File: src/rtl/alu_pkg.sv
// alu_pkg: function codes, FSM states and shift-width helpers for alu_seq; MULTU code is only decoded when ALU_MULTU_EN is defined
package alu_pkg;

    localparam logic [5:0] F_SRL   = 6'd2;
    localparam logic [5:0] F_MFHI  = 6'd16;
    localparam logic [5:0] F_MFLO  = 6'd18;
    localparam logic [5:0] F_MULTU = 6'd25;
    localparam logic [5:0] F_DIVU  = 6'd27;
    localparam logic [5:0] F_ADD   = 6'd32;
    localparam logic [5:0] F_SUB   = 6'd34;
    localparam logic [5:0] F_AND   = 6'd36;
    localparam logic [5:0] F_OR    = 6'd37;
    localparam logic [5:0] F_SLT   = 6'd42;

    localparam int DEF_WIDTH = 32;
    localparam int SHAMT_W   = $clog2(DEF_WIDTH);

    typedef enum logic [1:0] {S_IDLE, S_RUN, S_DONE} state_e;

endpackage

File: src/rtl/alu_iter_unit.sv
// alu_iter_unit: iterative DIVU (and MULTU when ALU_MULTU_EN is defined) unit owning the FSM, counter and HI/LO
module alu_iter_unit
    import alu_pkg::*;
#(
    parameter int WIDTH = 32
) (
    input  logic             clk,
    input  logic             reset,
    input  logic [WIDTH-1:0] a_i,
    input  logic [WIDTH-1:0] b_i,
    input  logic [5:0]       func_i,
    input  logic             start_i,
    output logic [WIDTH-1:0] hi_o,
    output logic [WIDTH-1:0] lo_o,
    output logic             busy_o,
    output logic             done_o,
    output logic             div_zero_o
);

    localparam int CNT_W = $clog2(WIDTH);

    state_e           state_q, state_d;
    logic [CNT_W-1:0] cnt_q, cnt_d;
    logic [WIDTH-1:0] acc_q, acc_d, quo_q, quo_d, opb_q, opb_d, hi_q, hi_d, lo_q, lo_d;
    logic             mul_q, mul_d, dz_q, dz_d;
    logic             go, go_mul, last;
    logic [WIDTH:0]   trial, sum;

`ifdef ALU_MULTU_EN
    assign go_mul = func_i == F_MULTU;
`else
    assign go_mul = 1'b0;
`endif

    assign go    = start_i && (func_i == F_DIVU || go_mul);
    assign last  = cnt_q == CNT_W'(WIDTH - 1);
    // acc:quo is the partial remainder with the dividend shifting out of quo, or the partial product shifting right
    assign trial = {acc_q, quo_q[WIDTH-1]} - {1'b0, opb_q};
    assign sum   = {1'b0, acc_q} + (quo_q[0] ? {1'b0, opb_q} : '0);

    assign hi_o       = hi_q;
    assign lo_o       = lo_q;
    assign busy_o     = state_q == S_RUN;
    assign done_o     = state_q == S_DONE;
    assign div_zero_o = dz_q;

    // next state: launch from IDLE, one iteration per RUN cycle, commit HI/LO on the last one
    always_comb begin
        state_d = state_q;
        cnt_d   = cnt_q;
        acc_d   = acc_q;
        quo_d   = quo_q;
        opb_d   = opb_q;
        mul_d   = mul_q;
        hi_d    = hi_q;
        lo_d    = lo_q;
        dz_d    = dz_q;
        case (state_q)
            S_IDLE: if (go) begin
                state_d = S_RUN;
                cnt_d   = '0;
                acc_d   = '0;
                quo_d   = a_i;
                opb_d   = b_i;
                mul_d   = go_mul;
            end
            S_RUN: begin
                cnt_d = cnt_q + CNT_W'(1);
                acc_d = mul_q ? sum[WIDTH:1] : trial[WIDTH] ? {acc_q[WIDTH-2:0], quo_q[WIDTH-1]} : trial[WIDTH-1:0];
                quo_d = mul_q ? {sum[0], quo_q[WIDTH-1:1]} : {quo_q[WIDTH-2:0], ~trial[WIDTH]};
                if (last) begin
                    state_d = S_DONE;
                    hi_d    = acc_d;
                    lo_d    = quo_d;
                    dz_d    = !mul_q && opb_q == '0;
                end
            end
            default: state_d = S_IDLE;
        endcase
    end

    // state register with synchronous reset that also aborts a running operation
    always_ff @(posedge clk) begin
        if (reset) begin
            state_q <= S_IDLE;
            cnt_q   <= '0;
            acc_q   <= '0;
            quo_q   <= '0;
            opb_q   <= '0;
            mul_q   <= 1'b0;
            hi_q    <= '0;
            lo_q    <= '0;
            dz_q    <= 1'b0;
        end else begin
            state_q <= state_d;
            cnt_q   <= cnt_d;
            acc_q   <= acc_d;
            quo_q   <= quo_d;
            opb_q   <= opb_d;
            mul_q   <= mul_d;
            hi_q    <= hi_d;
            lo_q    <= lo_d;
            dz_q    <= dz_d;
        end
    end

endmodule

File: src/rtl/alu_seq.sv
// alu_seq: MIPS-style ALU with registered single-cycle ops and iterative DIVU/MULTU into HI/LO (MULTU gated by ALU_MULTU_EN)
module alu_seq
    import alu_pkg::*;
#(
    parameter int WIDTH = 32
) (
    input  logic             clk,
    input  logic             reset,
    input  logic [WIDTH-1:0] dataA,
    input  logic [WIDTH-1:0] dataB,
    input  logic [5:0]       Signal,
    input  logic             start,
    output logic [WIDTH-1:0] Output,
    output logic             busy,
    output logic             done,
    output logic             div_zero
);

    localparam int SH_W = $clog2(WIDTH);

    logic [WIDTH-1:0] out_q, out_d, hi, lo;

    alu_iter_unit #(.WIDTH(WIDTH)) u_iter (
        .clk        (clk),
        .reset      (reset),
        .a_i        (dataA),
        .b_i        (dataB),
        .func_i     (Signal),
        .start_i    (start),
        .hi_o       (hi),
        .lo_o       (lo),
        .busy_o     (busy),
        .done_o     (done),
        .div_zero_o (div_zero)
    );

    assign Output = out_q;

    // single-cycle result select; multi-cycle and unknown codes read as zero
    always_comb begin
        out_d = '0;
        case (Signal)
            F_AND:   out_d = dataA & dataB;
            F_OR:    out_d = dataA | dataB;
            F_ADD:   out_d = dataA + dataB;
            F_SUB:   out_d = dataA - dataB;
            F_SLT:   out_d = WIDTH'($signed(dataA) < $signed(dataB));
            F_SRL:   out_d = dataA >> dataB[SH_W-1:0];
            F_MFHI:  out_d = hi;
            F_MFLO:  out_d = lo;
            default: out_d = '0;
        endcase
    end

    // registered result
    always_ff @(posedge clk) begin
        if (reset) out_q <= '0;
        else       out_q <= out_d;
    end

endmodule

File: config.mk
export PLATFORM = asap7
export DESIGN_NAME = alu_seq
export DESIGN_NICKNAME = d
export VERILOG_FILES = /design/src/rtl/alu_pkg.sv /design/src/rtl/alu_iter_unit.sv /design/src/rtl/alu_seq.sv
export SDC_FILE = /design/constraint.sdc
export NUM_CORES = 1
export LEC_CHECK = 0
export BUFFER_PORTS_ARGS = -buffer_cell BUFx2_ASAP7_75t_R
export CAP_MARGIN = 5
export CORE_ASPECT_RATIO = 1.5
export CORE_MARGIN = 2
export CORE_UTILIZATION = 50
export CORNER = TC
export DETAILED_ROUTE_END_ITERATION = 10
export PLACE_DENSITY = 0.71
export SLEW_MARGIN = 20
export SYNTH_ARGS = -nofsm -noshare
export SYNTH_HDL_FRONTEND = slang
export SYNTH_HIERARCHICAL = 1
export SYNTH_MINIMUM_KEEP_SIZE = 0
export SYNTH_SLANG_ARGS = --single-unit
File: constraint.sdc
# times in ps, capacitances in fF
create_clock -name clk -period 1300 [get_ports clk]
set_input_delay 195 -clock clk [delete_from_list [all_inputs] [get_ports clk]]
set_output_delay 195 -clock clk [all_outputs]
set_load 1 [all_outputs]
==> flow_metrics.py, run 1 <==
metrics = {
    "outcome": {
        "status": "finished, final reports clean",
    },
    "setup_path": {
        "slowest_stage": "INVx1",
        "crit_type": "in -> reg",
        "cp.arrival_ps": 820,
        "cp_max_fo": 44,
        "cp-end-kind": "register",
        "critical_path.most_common_cell": "AO221x1",
        "crit_chain": "BUFx2, INVx1, NAND2x1, AO221x1, AO21x2, OA211x2, OAI21x1, AO21x2, AO21x1, FAx1, AND4x1, AO221x1, AO221x1, AO21x1, OA21x2",
        "cpPeakStageDelay_ps": 132,
        "reg2reg_depth": 13,
        "required_ps": 1361,
        "start_kind": "input port",
    },
    "route": {
        "m3_length_mm": 4.26,
        "m4_length_um": 717,
        "firstDrtPassIters": 7,
        "vias": 23500,
        "wl_per_cell_um": 3.02,
        "final_antenna_net_count": 0,
        "drtIter0Drc": 712,
        "wl_mm": 7.97,
        "wl_m2_mm": 2.48,
        "viasPerCell": 8.90,
        "drc": 0,
    },
    "grt": {
        "grt.total_usage_pct": 11.7,
        "grt_max_degree": 104,
        "use_m4_pct": 1.75,
        "grt_pass1_wl_mm": 11.7,
        "grt_pass1_vias": 21000,
        "busiest_layer": "M3",
        "grt_util_m3_pct": 26.7,
        "grt_use_m2_pct": 22.5,
        "gr-total-overflow": 0,
    },
    "sta": {
        "relSlewSlack_pct": 24.0,
        "maxSlewViolCount": 0,
        "min_period_over_period_pct": 58.4,
        "tns_ps": 0,
        "tightest_slew_ps": 243,
        "finalClockSkew_ps": 9.53,
        "rsz0062_at_grt": "false",
        "max_freq_mhz": 1320,
        "fin_crit_ps": 760,
        "finalHoldViolCount": 0,
        "setup_viol": 0,
    },
    "yosys": {
        "yosys_warnings": 33,
        "synth_top_area_share_pct": 20.5,
        "ys_ff_latch": 200,
        "synth_fp_nets": 2544,
        "yosys_most_used_dff": "DFFHQNx1",
        "ys_seq_area_share_pct": 20.5,
        "syn_inst": 2467,
        "syn_avg_cell_area_sq_um": 0.115,
        "ys_async_sr_fraction_pct": 0,
        "synth_area_sq_um": 284,
        "synth.distinct_cells": 48,
        "synth.area.top_cells": "DFFHQNx1 21%, OA211x2 6.3%, NAND2x1 5.9%",
        "synth_largest_area_cell": "DFFHQNx1",
    },
    "final_layout": {
        "diodes": 0,
        "drive_gt1_share_pct": 39.3,
        "area_growth_pct": 3.20,
        "post-route-cell-area_sq_um": 294,
        "nets": 2491,
        "fill_cells": 3033,
    },
    "placement": {
        "place_congestion": 0.668,
        "port_buffers": 107,
        "place_hpwl_mm": 6.03,
        "place_area_sq_um": 285,
    },
    "clocking": {
        "clock_sinks": 200,
        "clockBufferDepth": 2,
        "clock_latency_ps": 84,
        "cts-resized-gates": 0,
        "ctsHoldBuffers": 0,
        "cts-buffers-inserted": 17,
        "path_clk_slew_ps": 16,
        "cts_tree": "built",
        "postCtsSetupBuffers": 0,
        "htreeDepth": 4,
        "root_buffer": "BUFx8",
    },
    "pwr": {
        "p_int_mw": 0.352,
        "p_leak_nw": 283,
        "powerDensity_mw_per_mm2": 1790,
        "pwr-share-comb_pct": 28.7,
        "pwr-share-clk_pct": 36.0,
        "seqPwrFrac_pct": 35.3,
        "p_sw_share_pct": 32.8,
        "vdd_drop_max_mv": 1.00,
        "switchingPower_mw": 0.172,
    },
    "floorplanning": {
        "die_w_um": 23.5,
        "io_pins": 108,
        "dieHeight_um": 33.2,
        "rows": 107,
        "core_sq_um": 560,
        "start_util_pct": 50.8,
        "fp.dieArea_sq_um": 780,
    },
    "worst_hold_path": {
        "whs_path_depth": 1,
        "holdCritPathClass": "reg -> reg",
    },
    "flow_run": {
        "max-cap-violations": 0,
    },
}
==> power by group through the flow <==
stage	sequential (mW)	combinational, mW	clock, mW
5_1_grt	0.185	0.155	0.195
3_3_place_gp	0.191	0.147	0
4_1_cts	0.185	0.149	0.190
6_report	0.185	0.151	0.189
2_1_floorplan	0.191	0.130	0
3_5_place_dp	0.191	0.148	0
==> final cells by class <==
cell class,instances,area [sq um],share of cell area [%]
inverter,278,12.2,4.16
timing repair buffer,121,9.70,3.30
clock buffer,21,6.05,2.06
clock inverter,11,2.06,0.700
multi-input combinational,1796,199,67.8
sequential,200,58.3,19.9
tap,214,6.24,2.13
==> cells in the final DEF, fill, tap and decap left out, types with 8 or more instances in the layout <==
cell type,n
BUFx2,107
OR4x1,37
OAI22x1,17
XNOR2x1,8
AO22x1,9
OAI21x1,31
BUFx16f,16
AO32x1,26
XNOR2x2,82
INVx1,276
BUFx3,8
AOI211x1,44
AO222x2,31
DFFHQNx1,200
OR2x2,59
OA21x2,126
OA211x2,154
NAND2x1,193
XOR2x2,30
OR3x1,120
AND3x1,71
AND5x1,35
AO21x1,147
AND2x2,192
AOI21x1,40
MAJx2,84
NOR2x1,83
AO31x2,13
AND4x1,47
AO221x1,65
==> sequential cells by signal (all words and copies together) (netlist names) <==
name               flops
Output                32
u_iter/div_zero_o      1
u_iter/state_q         2
u_iter/quo_q          32
u_iter/lo_o           32
u_iter/opb_q          32
u_iter/acc_q          32
u_iter/cnt_q           5
u_iter/hi_o           32
==> through the flow <==
stage	total power, mW	hold slack (ps)	std cells	util [%]	setup slack [ps]
after floorplan	0.321	50.5	2467	-	698
after global routing	0.535	53.6	2641	52.4	527
final	0.525	53.1	2641	52.4	540
after CTS	0.524	52.9	2638	52.3	556
after detailed placement	0.339	53.0	2606	50.8	472
after global placement	0.338	51.7	2606	50.8	478
==> cell usage after synthesis (44+ instances only) <==
cell,count
AND2x2,192
AND3x1,71
AND4x1,47
AO21x1,147
AO221x1,65
AOI211x1,44
BUFx2,167
DFFHQNx1,200
INVx1,278
MAJx2,84
NAND2x1,193
NOR2x1,83
OA211x2,154
OA21x2,126
OR2x2,59
OR3x1,120
XNOR2x2,82
==> routing by layer <==
metal  up-vias  part of all wire [%]
M2       12900                    31
M4         254                   9.0
M6           6                     0
M1        8662                     -
M5           6                   6.0
M7           -                  0.40
M3        1704                    53
==> cell families after synthesis <==
family                     synth area share [%]
buffers and inverters                      9.55
and+or+nand+nor                            27.3
adders and majority gates                  4.16
DFF                                        20.5
xor gates and xnor gates                   6.87
AOI/OAI and AO/OA                          31.6
==> worst max-delay path, delay by kind of cell <==
kind / cells / cell delay (ps)
and+or+nand+nor: 2 / 91
adders and majority gates: 1 / 21
AOI/OAI and AO/OA: 10 / 291
buffers and inverters: 2 / 201
==> worst paths after layout <==
kind | from | endpoint | slack [ps]
min | u_iter/hi_o[19] | u_iter/hi_o[19] | 53
max | dataB[2] | Output[0] | 540
max reg2reg | u_iter/opb_q[0] | u_iter/acc_q[5] | 647
min reg2reg | u_iter/hi_o[19] | u_iter/hi_o[19] | 53
No activity file was read; power rests on OpenSTA's default activity.
==> run 2, diff against run 1 <==
- ABC_AREA: not set -> 1
- PLACE_DENSITY: 0.71 -> 0.74
- clock period: 1300 -> 640 ps (I/O delays scaled with it)
==> flow_metrics.py, run 2 <==
metrics = {
    "outcome": {
        "status": "finished, final reports clean",
    },
    "floorplanning": {
        "start_util_pct": 50.6,
        "die_w_um": 24.5,
        "fp.dieArea_sq_um": 851,
        "io_pins": 108,
        "core_sq_um": 623,
        "dieHeight_um": 34.8,
        "rows": 113,
    },
    "clocking": {
        "ctsHoldBuffers": 0,
        "path_clk_slew_ps": 17,
        "clock_sinks": 200,
        "clock_latency_ps": 87,
        "postCtsSetupBuffers": 0,
        "cts-buffers-inserted": 17,
        "cts-resized-gates": 0,
        "clockBufferDepth": 2,
        "htreeDepth": 4,
        "root_buffer": "BUFx8",
        "cts_tree": "built",
    },
    "yosys": {
        "synth.distinct_cells": 49,
        "syn_inst": 2852,
        "ys_seq_area_share_pct": 18.5,
        "yosys_warnings": 33,
        "synth_commonest_cells": "383 x INVx1, 357 x AOI21x1, 343 x NOR2x1",
        "synth_most_common_cell": "INVx1",
        "synth.area.top_cells": "DFFHQNx1 18%, AOI21x1 13%, NOR2x1 9.5%",
        "ys_async_sr_fraction_pct": 0,
        "synth_top_area_share_pct": 18.5,
        "syn_avg_cell_area_sq_um": 0.111,
        "ys_ff_latch": 200,
        "synth_area_sq_um": 315,
        "yosys_most_used_dff": "DFFHQNx1",
        "synth_largest_area_cell": "DFFHQNx1",
        "synth_fp_nets": 2929,
    },
    "flow_run": {
        "max-cap-violations": 0,
    },
    "setup_path": {
        "r2r_slack_ps": 115,
        "required_ps": 708,
        "cp_max_fo": 31,
        "reg2reg_depth": 13,
        "cp.arrival_ps": 593,
        "cp-end-kind": "register",
        "reg2reg_to": "u_iter/acc_q[21]",
        "start_kind": "register",
        "crit_end": "u_iter/acc_q[21]",
        "r2r-start": "u_iter/opb_q[0]",
        "critPathLaunch": "u_iter/opb_q[0]",
        "crit_type": "reg -> reg",
    },
    "final_layout": {
        "multi_input_area_sq_um": 225,
        "layout_commonest_cell": "INVx1",
        "diodes": 0,
        "post-route-util_pct": 52.5,
        "seq_area_sq_um": 58.3,
        "fill_cells": 3220,
        "post-route-cell-area_sq_um": 327,
        "most-common-layout-cells": "381 x INVx1, 357 x AOI21x1, 343 x NOR2x1, 293 x NAND2x1, 231 x OAI21x1",
        "nets": 2940,
        "drive_gt1_share_pct": 23.0,
        "area_growth_pct": 3.65,
        "fin_cells": 3101,
    },
    "sta": {
        "maxSlewViolCount": 0,
        "tightest_slew_ps": 231,
        "relSlewSlack_pct": 27.7,
        "finalHoldViolCount": 0,
        "min_period_over_period_pct": 82.0,
        "setup_viol": 0,
        "fin_ws_ps": 115,
        "rsz0062_at_grt": "false",
        "max_freq_mhz": 1910,
        "finalClockSkew_ps": 9.66,
        "tns_ps": 0,
        "fin_crit_ps": 525,
        "fin_hold_ws_ps": 30.7,
    },
    "grt": {
        "gr-total-overflow": 0,
        "grt_max_degree": 75,
        "grt_pass1_vias": 23100,
        "grt.total_usage_pct": 12.5,
        "grt_pass1_wl_mm": 13.1,
    },
    "placement": {
        "place_area_sq_um": 318,
        "dp.cells": 3070,
        "place_hpwl_mm": 7.44,
        "port_buffers": 107,
        "place_congestion": 0.732,
        "place_ws_ps": 139,
    },
    "pwr": {
        "vdd_drop_max_mv": 2.17,
        "powerDensity_mw_per_mm2": 3540,
        "p_leak_nw": 301,
        "finalPower_mw": 1.16,
    },
    "route": {
        "firstDrtPassIters": 4,
        "drc": 0,
        "vias": 25000,
        "wl_mm": 9.01,
        "final_antenna_net_count": 0,
        "wl_per_cell_um": 2.90,
        "drtIter0Drc": 485,
        "viasPerCell": 8.07,
    },
    "worst_hold_path": {
        "holdCritPathClass": "in -> reg",
        "holdCritStartpoint": "reset",
    },
}
-- run 2: cell count changes in the layout (fill, tap and decap cells not counted), moves of 56 or more --
cell	delta
AND2x2	-77
AO221x1	-62
AOI21x1	+317
INVx1	+105
MAJx2	-78
NAND2x1	+100
NOR2x1	+260
OA211x2	-94
OA21x2	-56
OAI21x1	+200
OR3x1	-78
-- run 2: power by group --
group          switching (mW)  total [mW]  internal (mW)
sequential            0.00182       0.375          0.373
clock                   0.183       0.411          0.229
combinational           0.250       0.372          0.121
-- run 2: worst min-delay path by stage --
stage	to	cells past startpoint	slack [ps]
after global placement	u_iter/lo_o[30]	1	53
after floorplan	u_iter/lo_o[29]	1	51
final	u_iter/state_q[0]	2	31
after CTS	u_iter/state_q[0]	2	29
after detailed placement	u_iter/lo_o[30]	1	53
after global routing	u_iter/state_q[0]	2	29
-- run 2: cells by family after synthesis --
kind of cell             after synthesis  synth area share (%)
AO/OA/AOI/OAI                        977                  34.5
XOR/XNOR                             129                  6.58
adder cells (fa/ha/maj)               10                 0.509
buffers and inverters                544                  10.2
flip-flops                           200                  18.5
AND/OR/NAND/NOR                      992                  29.7
-- run 2: critical path: stages, from the launching register on --
cell and delay (ps):
DFFHQNx1 67, INVx1 23, NAND2x1 21, INVx1 17
FAx1 58, AOI21x1 25, OAI21x1 29, AOI21x1 26
OAI21x1 29, NAND2x1 22, NAND2x2 84, NOR2x1 51
OAI21x1 22, AOI21x1 14
-- run 2: layout make-up --
class,instances,share of cell area [%]
Multi-Input combinational cell,2108,68.8
Sequential cell,200,17.8
Inverter,402,5.50
Timing Repair Buffer,134,3.22
Tap cell,226,2.02
Clock buffer,20,1.95
Clock inverter,11,0.660
-- run 2: layer usage --
layer  share of wire (%)  wire [um]  up-vias  GRT usage [%]
M1                     -          -     9346              -
M2                    29       2590    13600           22.8
M3                    53       4770     1749           28.1
M4                   9.0        813      359           1.82
M5                   8.3        752       16           6.70
M6                 0.089          8       16         0.0655
M7                  0.81         73        -          0.903
==> run 3, diff against run 2 <==
- PLACE_DENSITY: 0.74 -> 0.71
- clock period: 640 -> 515 ps (I/O delays scaled with it)
==> flow_metrics.py, run 3 (synthesis gave the netlist of run 2 again) <==
metrics = {
    "outcome": {
        "status": "finished, final reports clean",
    },
    "final_layout": {
        "layout_commonest_cell": "INVx1",
        "fill_cells": 3408,
        "nets": 2973,
        "area_growth_pct": 4.51,
        "post-route-util_pct": 52.9,
        "drive_gt1_share_pct": 23.9,
        "post-route-cell-area_sq_um": 329,
        "fin_cells": 3134,
        "most-common-layout-cells": "381 x INVx1, 357 x AOI21x1, 343 x NOR2x1, 293 x NAND2x1, 231 x OAI21x1",
        "diodes": 0,
    },
    "floorplanning": {
        "die_w_um": 24.5,
        "fp.dieArea_sq_um": 851,
        "dieHeight_um": 34.8,
        "rows": 113,
        "core_sq_um": 623,
        "io_pins": 108,
        "start_util_pct": 50.6,
    },
    "clocking": {
        "cts-buffers-inserted": 17,
        "clock_sinks": 200,
        "clockBufferDepth": 2,
        "postCtsSetupBuffers": 0,
        "htreeDepth": 4,
        "ctsHoldBuffers": 0,
        "path_clk_slew_ps": 19,
        "clock_latency_ps": 91,
        "cts_tree": "built",
        "cts-resized-gates": 0,
        "root_buffer": "BUFx8",
    },
    "sta": {
        "max_freq_mhz": 2140,
        "finalClockSkew_ps": 14.5,
        "maxSlewViolCount": 0,
        "rsz0062_at_grt": "false",
        "finalHoldViolCount": 0,
        "tightest_slew_ps": 212,
        "fin_hold_ws_ps": 29.7,
        "tns_ps": 0,
        "relSlewSlack_pct": 33.6,
        "min_period_over_period_pct": 90.7,
        "setup_viol": 0,
        "fin_crit_ps": 467,
    },
    "grt": {
        "gr-total-overflow": 0,
        "grt.total_usage_pct": 13.9,
        "grt_pass1_vias": 23100,
        "grt_max_degree": 66,
        "grt_pass1_wl_mm": 14.1,
    },
    "pwr": {
        "switchingPower_mw": 0.528,
        "p_leak_nw": 305,
        "p_sw_share_pct": 37.8,
        "powerDensity_mw_per_mm2": 4240,
        "pwr-share-clk_pct": 32.9,
        "vdd_drop_max_mv": 2.49,
        "p_int_mw": 0.867,
        "pwr-share-comb_pct": 33.6,
        "seqPwrFrac_pct": 33.5,
    },
    "setup_path": {
        "required_ps": 586,
        "cp_max_fo": 12,
        "start_kind": "register",
        "cp-end-kind": "register",
        "crit_type": "reg -> reg",
        "cp.arrival_ps": 538,
    },
    "route": {
        "vias": 25500,
        "firstDrtPassIters": 4,
        "wl_mm": 9.98,
        "wl_per_cell_um": 3.18,
        "drc": 0,
        "final_antenna_net_count": 0,
        "viasPerCell": 8.12,
        "drtIter0Drc": 490,
    },
    "placement": {
        "place_area_sq_um": 321,
        "port_buffers": 107,
        "place_hpwl_mm": 8.38,
        "dp.cells": 3103,
        "place_congestion": 0.741,
    },
    "flow_run": {
        "max-cap-violations": 0,
    },
    "worst_hold_path": {
        "holdCritPathClass": "in -> reg",
    },
}
==> run 3: changes by cell type in the layout (fill, tap and decap cells not counted), sizes merged <==
cell	change
INV	-2
BUF	+33
CKINVDC	+2
==> run 3: final cells by class <==
type                       count  area (sq um)  share of cell area (%)
clock inverter                11          2.48                   0.752
inverter                     402          18.0                    5.45
multi-input combinational   2108           225                    68.2
tap                          226          6.59                    2.00
sequential                   200          58.3                    17.7
timing repair buffer         167          13.6                    4.14
clock buffer                  20          5.66                    1.72
==> run 3: metal layers <==
layer  vias to the layer above  global-route usage, %  routed length (um)  part of all wire, %
M1                        9414                      -                   -                    -
M6                          10                 0.0145                   7                0.070
M2                       13800                   24.1                2680                   27
M5                          16                   11.1                1300                   13
M3                        1796                   29.0                4950                   50
M4                         428                   2.90                 959                  9.6
M7                           -                  0.923                  79                 0.79
==> run 3: path summary, 6_finish.rpt <==
| path | from | to | slack [ps] | cells after the start |
|---|---|---|---|---|
| hold reg to reg | u_iter/lo_o[29] | u_iter/lo_o[29] | 53 | 1 |
| hold / removal | dataB[10] | u_iter/opb_q[10] | 30 | 2 |
| setup reg to reg | u_iter/opb_q[0] | u_iter/hi_o[26] | 48 | 14 |
| setup / recovery | u_iter/opb_q[0] | u_iter/hi_o[26] | 48 | 14 |
==> run 3: per-stage QoR <==
stage | worst slack (ps) | power (mW)
6_report | 47.8 | 1.40
5_1_grt | 29.4 | 1.42
4_1_cts | 46.7 | 1.39
3_5_place_dp | 34.5 | 0.944
3_3_place_gp | 37.5 | 0.939
2_1_floorplan | 95.0 | 0.873
==> run 3: power groups by stage <==
| stage | Combinational, mW | Sequential (mW) | Clock (mW) |
|---|---|---|---|
| 3_3_place_gp | 0.457 | 0.482 | 0 |
| 6_report | 0.469 | 0.467 | 0.459 |
| 4_1_cts | 0.462 | 0.467 | 0.462 |
| 2_1_floorplan | 0.391 | 0.481 | 0 |
| 3_5_place_dp | 0.461 | 0.482 | 0 |
| 5_1_grt | 0.482 | 0.466 | 0.477 |
==> run 3: worst max-delay path, cell delays in order, from the launching register on <==
cell,delay [ps]
DFFHQNx1,67
INVx1,23
NAND2x1,20
INVx1,15
FAx1,54
AOI21x1,25
OAI21x1,27
AOI21x1,26
OAI21x1,28
NAND2x1,21
NAND2x2,41
BUFx6f,39
NOR2x1,22
NOR2x1,20
AOI21x1,12
